===== src/rtl/md4_compress_core.sv =====
// Iterative MD4 compression core performing UNROLL steps per clock (IDLE/RUN/DONE).
// Define MD4_FEEDFORWARD_EN to add the latched chaining input to the final state.
module md4_compress_core #(
  parameter int UNROLL = 1
) (
  input  logic         clk,
  input  logic         rst,
  input  logic         in_valid,
  output logic         in_ready,
  input  logic [31:0]  a_in,
  input  logic [31:0]  b_in,
  input  logic [31:0]  c_in,
  input  logic [31:0]  d_in,
  input  logic [511:0] blk,
  output logic         out_valid,
  input  logic         out_ready,
  output logic [31:0]  a_out,
  output logic [31:0]  b_out,
  output logic [31:0]  c_out,
  output logic [31:0]  d_out,
  output logic         busy
);
  typedef enum logic [1:0] {IDLE = 2'd0, RUN = 2'd1, DONE = 2'd2} state_t;

  localparam logic [5:0] STEP_INC  = 6'(UNROLL);
  localparam logic [5:0] LAST_STEP = 6'(48 - UNROLL);

  generate
    if (!(UNROLL == 1 || UNROLL == 2 || UNROLL == 4)) begin : g_bad_unroll
      $error("md4_compress_core: UNROLL must be 1, 2 or 4");
    end
  endgenerate

  // Each shift amount is a constant wire permutation; the step selects one.
  function automatic logic [31:0] rotl_fixed(input logic [31:0] v, input logic [4:0] s);
    logic [31:0] r;
    case (s)
      5'd3:    r = {v[28:0], v[31:29]};
      5'd5:    r = {v[26:0], v[31:27]};
      5'd7:    r = {v[24:0], v[31:25]};
      5'd9:    r = {v[22:0], v[31:23]};
      5'd11:   r = {v[20:0], v[31:21]};
      5'd13:   r = {v[18:0], v[31:19]};
      5'd15:   r = {v[16:0], v[31:17]};
      5'd19:   r = {v[12:0], v[31:13]};
      default: r = v;
    endcase
    return r;
  endfunction

  // One step on {a,b,c,d}; the result is re-packed so the next target is always in slot a.
  function automatic logic [127:0] md4_step(input logic [127:0] st, input logic [5:0] idx,
                                            input logic [511:0] x);
    logic [31:0] a, b, c, d, f, k, w;
    logic [3:0]  j, wi;
    logic [4:0]  s;
    {a, b, c, d} = st;
    j = idx[3:0];
    case (idx[5:4])
      2'd0: begin
        f  = (b & c) | (~b & d);
        k  = 32'h0000_0000;
        wi = j;
        case (j[1:0])
          2'd0: s = 5'd3;
          2'd1: s = 5'd7;
          2'd2: s = 5'd11;
          default: s = 5'd19;
        endcase
      end
      2'd1: begin
        f  = (b & c) | (b & d) | (c & d);
        k  = 32'h5A82_7999;
        wi = {j[1:0], j[3:2]};
        case (j[1:0])
          2'd0: s = 5'd3;
          2'd1: s = 5'd5;
          2'd2: s = 5'd9;
          default: s = 5'd13;
        endcase
      end
      default: begin
        f  = b ^ c ^ d;
        k  = 32'h6ED9_EBA1;
        wi = {j[0], j[1], j[2], j[3]};
        case (j[1:0])
          2'd0: s = 5'd3;
          2'd1: s = 5'd9;
          2'd2: s = 5'd11;
          default: s = 5'd15;
        endcase
      end
    endcase
    w = x[{wi, 5'd0} +: 32];
    return {d, rotl_fixed(a + f + w + k, s), b, c};
  endfunction

  state_t         state_q, state_d;
  logic [5:0]     step_q, step_d;
  logic [127:0]   work_q, work_d;
  logic [511:0]   x_q, x_d;
  logic [127:0]   out_q, out_d;
  logic [127:0]   chain [0:UNROLL];
  logic [127:0]   result;

  assign chain[0] = work_q;

  genvar gi;
  generate
    for (gi = 0; gi < UNROLL; gi++) begin : g_step
      logic [5:0] step_idx;
      assign step_idx     = step_q + 6'(gi);
      assign chain[gi + 1] = md4_step(chain[gi], step_idx, x_q);
    end
  endgenerate

`ifdef MD4_FEEDFORWARD_EN
  logic [127:0] iv_q, iv_d;

  always_comb begin
    for (int i = 0; i < 4; i++) begin
      result[32*i +: 32] = chain[UNROLL][32*i +: 32] + iv_q[32*i +: 32];
    end
  end
`else
  assign result = chain[UNROLL];
`endif

  always_comb begin
    state_d = state_q;
    step_d  = step_q;
    work_d  = work_q;
    x_d     = x_q;
    out_d   = out_q;
`ifdef MD4_FEEDFORWARD_EN
    iv_d    = iv_q;
`endif
    case (state_q)
      IDLE: begin
        if (in_valid) begin
          work_d  = {a_in, b_in, c_in, d_in};
          x_d     = blk;
          step_d  = 6'd0;
          state_d = RUN;
`ifdef MD4_FEEDFORWARD_EN
          iv_d    = {a_in, b_in, c_in, d_in};
`endif
        end
      end
      RUN: begin
        work_d = chain[UNROLL];
        step_d = step_q + STEP_INC;
        if (step_q == LAST_STEP) begin
          out_d   = result;
          state_d = DONE;
        end
      end
      DONE: begin
        if (out_ready) state_d = IDLE;
      end
      default: state_d = IDLE;
    endcase
  end

  always_ff @(posedge clk) begin
    if (rst) begin
      state_q <= IDLE;
      step_q  <= 6'd0;
      work_q  <= '0;
      x_q     <= '0;
      out_q   <= '0;
`ifdef MD4_FEEDFORWARD_EN
      iv_q    <= '0;
`endif
    end else begin
      state_q <= state_d;
      step_q  <= step_d;
      work_q  <= work_d;
      x_q     <= x_d;
      out_q   <= out_d;
`ifdef MD4_FEEDFORWARD_EN
      iv_q    <= iv_d;
`endif
    end
  end

  assign in_ready  = (state_q == IDLE);
  assign out_valid = (state_q == DONE);
  assign busy      = (state_q != IDLE);
  assign {a_out, b_out, c_out, d_out} = out_q;
endmodule


===== config.mk =====
export PLATFORM = asap7
export DESIGN_NAME = md4_compress_core
export DESIGN_NICKNAME = d
export VERILOG_FILES = /design/src/rtl/md4_compress_core.sv
export SDC_FILE = /design/constraint.sdc
export NUM_CORES = 2
export LEC_CHECK = 0
export ABC_CLOCK_PERIOD_IN_PS = 2760
export BUFFER_PORTS_ARGS = -buffer_cell BUFx2_ASAP7_75t_R
export CORE_ASPECT_RATIO = 0.7
export CORE_MARGIN = 1
export CORE_UTILIZATION = 60
export CORNER = WC
export DETAILED_ROUTE_END_ITERATION = 16
export GPL_TIMING_DRIVEN = 0
export PLACE_DENSITY = 0.89
export SLEW_MARGIN = 40
export SYNTH_ARGS = -nofsm -noshare
export SYNTH_HDL_FRONTEND = slang
export SYNTH_SLANG_ARGS = --single-unit
export TNS_END_PERCENT = 100

===== constraint.sdc =====
# times in ps, capacitances in fF
create_clock -name clk -period 2760 [get_ports clk]
set_input_delay 552 -clock clk [delete_from_list [all_inputs] [get_ports clk]]
set_output_delay 552 -clock clk [all_outputs]
set_load 5 [all_outputs]

==> impl_metrics.ini <==
[setup_path]
required_ps = 2900
slowest_delay_ps = 106
startpoint_type = flop
reg2reg_depth = 29
criticalPathCategory = flop to flop
timing.rr.start = step_q[4]
worstSetupEndpointType = flop
r2r_end = work_q[66]
cp_slowest_cell = DFFHQNx1
r2r_setup_slack_ps = 1065
path_delay_family = compound AO/OA/AOI/OAI gates
crit_top_cell = FAx1
path_buf_inv = 9
cp.depth = 29
cp.arrival_ps = 1835
cp_max_fo = 10

[timing]
report.final.slew_viol_count = 0
finalSetupViolations = 0
timing.final.ws_setup_ps = 1065
hold_viol_final = 0
tns_ps = 0
timing.hold.ws_ps = 87.3
worst_pin_slew_ps = 180
rsz0062_at_grt = no
timing.fmax_ghz = 0.590
post-route-period-util = 0.614
skew_ps = 23.4
min_period_ps = 1695
slew_headroom = 0.438

[cells_and_area]
insertedDiodeCount = 0
drive_above_1_share = 0.549
final_cells = 6707
stdcell_area_um2 = 782
nets = 7114
fin_util = 0.679
area_growth_pct = 12.4

[clocking]
postCtsResizedCells = 0
path_clk_slew_ps = 33
tritoncts = built
clk_latency_ps = 161
cts_root_buf = BUFx8
cts_buffers = 41
h-tree-depth = 2
cts_num_sinks = 776
cts-hold-fix-buffers = 0
cts_setup_buffers = 0
clockBufferDepth = 3

[place]
place_area_um2 = 763
portBuffers = 773
hpwl_um = 19400
pre_cts_ws_ps = 1123
place_congestion = 0.701
post-place-cells = 6625

[pwr]
cellPowerDensity_mw_per_mm2 = 1010
total_leakage_power_nw = 10100
p_total_mw = 0.792
peakVddDrop_v = 0.000577

[worst_hold_path]
holdPathStages = 1
hold_start = work_q[112]
whs_endpoint = work_q[112]
hold_path.class = flop to flop

[floorplanning]
start_util = 0.604
die_y_um = 30.5
fp.dieW_um = 42.7
dieArea_mm2 = 0.00130
rows = 105
coreArea_mm2 = 0.00115
io_pins = 775

[drt]
drt-total-wl_um = 23900
vias = 60963
drt-wirelength-per-cell_um = 3.56
ant_nets = 0
drtIter0Drc = 2122
vias_per_cell = 9.09
first_pass_iters = 7
route.detailed.drc = 0

[global_route]
grt_usage = 0.210
grt_pass1_vias = 52326
grt_max_degree = 27
grt_pass1_wl_um = 32700
grt_overflow = 0

[synthesis]
synthesis.nets = 6260
synth.ff_latch_count = 776
ys_warn_count = 1
ys_types = 45
syn-cell-area_um2 = 696
yosysSeqAreaShare = 0.325
syn_area_per_cell_um2 = 0.125
netlist_instances = 5559
async_flop_share = 0
synth_ff_type = DFFHQNx1

[run_status]
status = finished, final reports clean

[flow_run]
max_cap_viol_count = 0
## power breakdown
group	internal [mW]	total (mW)	switching (mW)
Clock	0.102	0.202	0.0998
Sequential	0.287	0.303	0.0140
Combinational	0.133	0.287	0.146
## cells in the mapped netlist (all sizes together), types with 7 or more instances
cell type,n,area (µm²)
AND3,222,19.4
INV,246,10.8
AOI21,24,2.80
AND5,8,0.933
OA211,914,107
BUF,1209,88.7
OA21,112,11.4
XOR2,79,12.7
AO222,33,5.77
OAI21,71,8.28
NOR2,26,2.27
AO211,10,2.33
AND4,13,1.33
OR3,93,8.14
DFFHQN,776,226
AOI211,118,20.6
AO221,184,26.8
AO32,25,2.92
AO21,237,20.7
FA,57,11.6
OA31,10,2.19
NAND3,7,1.12
OR4,24,2.45
OR2,54,4.72
NAND2,758,66.3
XNOR2,46,7.42
MAJ,21,2.76
AND2,144,12.7
## routing by layer
metal	up-vias	global-route usage	routed length, µm
M1	20690	-	-
M2	31531	0.445	6570
M3	7321	0.372	9930
M4	1306	0.137	5490
M5	103	0.0809	1690
M6	12	0.0105	172
M7	-	0.00171	26
## sequential cells by signal, indices dropped and copies added (netlist names)
name and count:
x_q 512, out_q 128, work_q 128, step_q 6, state_q 2
## cells in the final DEF (no fill, tap or decap), types with 25 or more instances in the layout
| cell type | instances |
|---|---|
| AO21x1 | 236 |
| AO32x1 | 25 |
| XNOR2x2 | 43 |
| AO222x2 | 33 |
| XOR2x2 | 79 |
| AOI211x1 | 118 |
| INVx1 | 243 |
| NAND2x1 | 758 |
| AND3x1 | 222 |
| FAx1 | 57 |
| BUFx2 | 2002 |
| OAI21x1 | 71 |
| OR3x1 | 93 |
| DFFHQNx1 | 776 |
| OA211x2 | 914 |
| AND2x2 | 143 |
| NOR2x1 | 26 |
| AO221x1 | 184 |
| OA21x2 | 112 |
| OR2x2 | 54 |
| BUFx16f | 36 |
## cell type report
type	count	area, µm²
flip-flops and latches	776	226
fillers	5660	370
plain buffers	1209	88.7
multi-input cells	3328	370
well taps	263	7.67
clock inverters	18	3.13
clock buffers	56	16.1
repair buffers	811	59.3
inverters	246	10.8
## how the worst max path moves through the flow
stage,slack (ps),start,to
floorplan,1347,step_q[5],work_q[66]
CTS,1105,step_q[5],work_q[66]
finish,1065,step_q[4],work_q[66]
global route,1054,step_q[5],work_q[66]
global placement,1140,step_q[5],work_q[66]
detailed placement,1123,step_q[5],work_q[66]
## kinds of logic after synthesis
| logic type | count (synthesis) | share of synthesized area |
|---|---|---|
| AO/OA/AOI/OAI | 1768 | 0.310 |
| buffers and inverters | 1455 | 0.143 |
| AND/OR/NAND/NOR | 1357 | 0.173 |
| flip-flops | 776 | 0.325 |
| XOR/XNOR | 125 | 0.0289 |
| adder cells (fa/ha/maj) | 78 | 0.0207 |
Power figures use the tool's default switching activity.
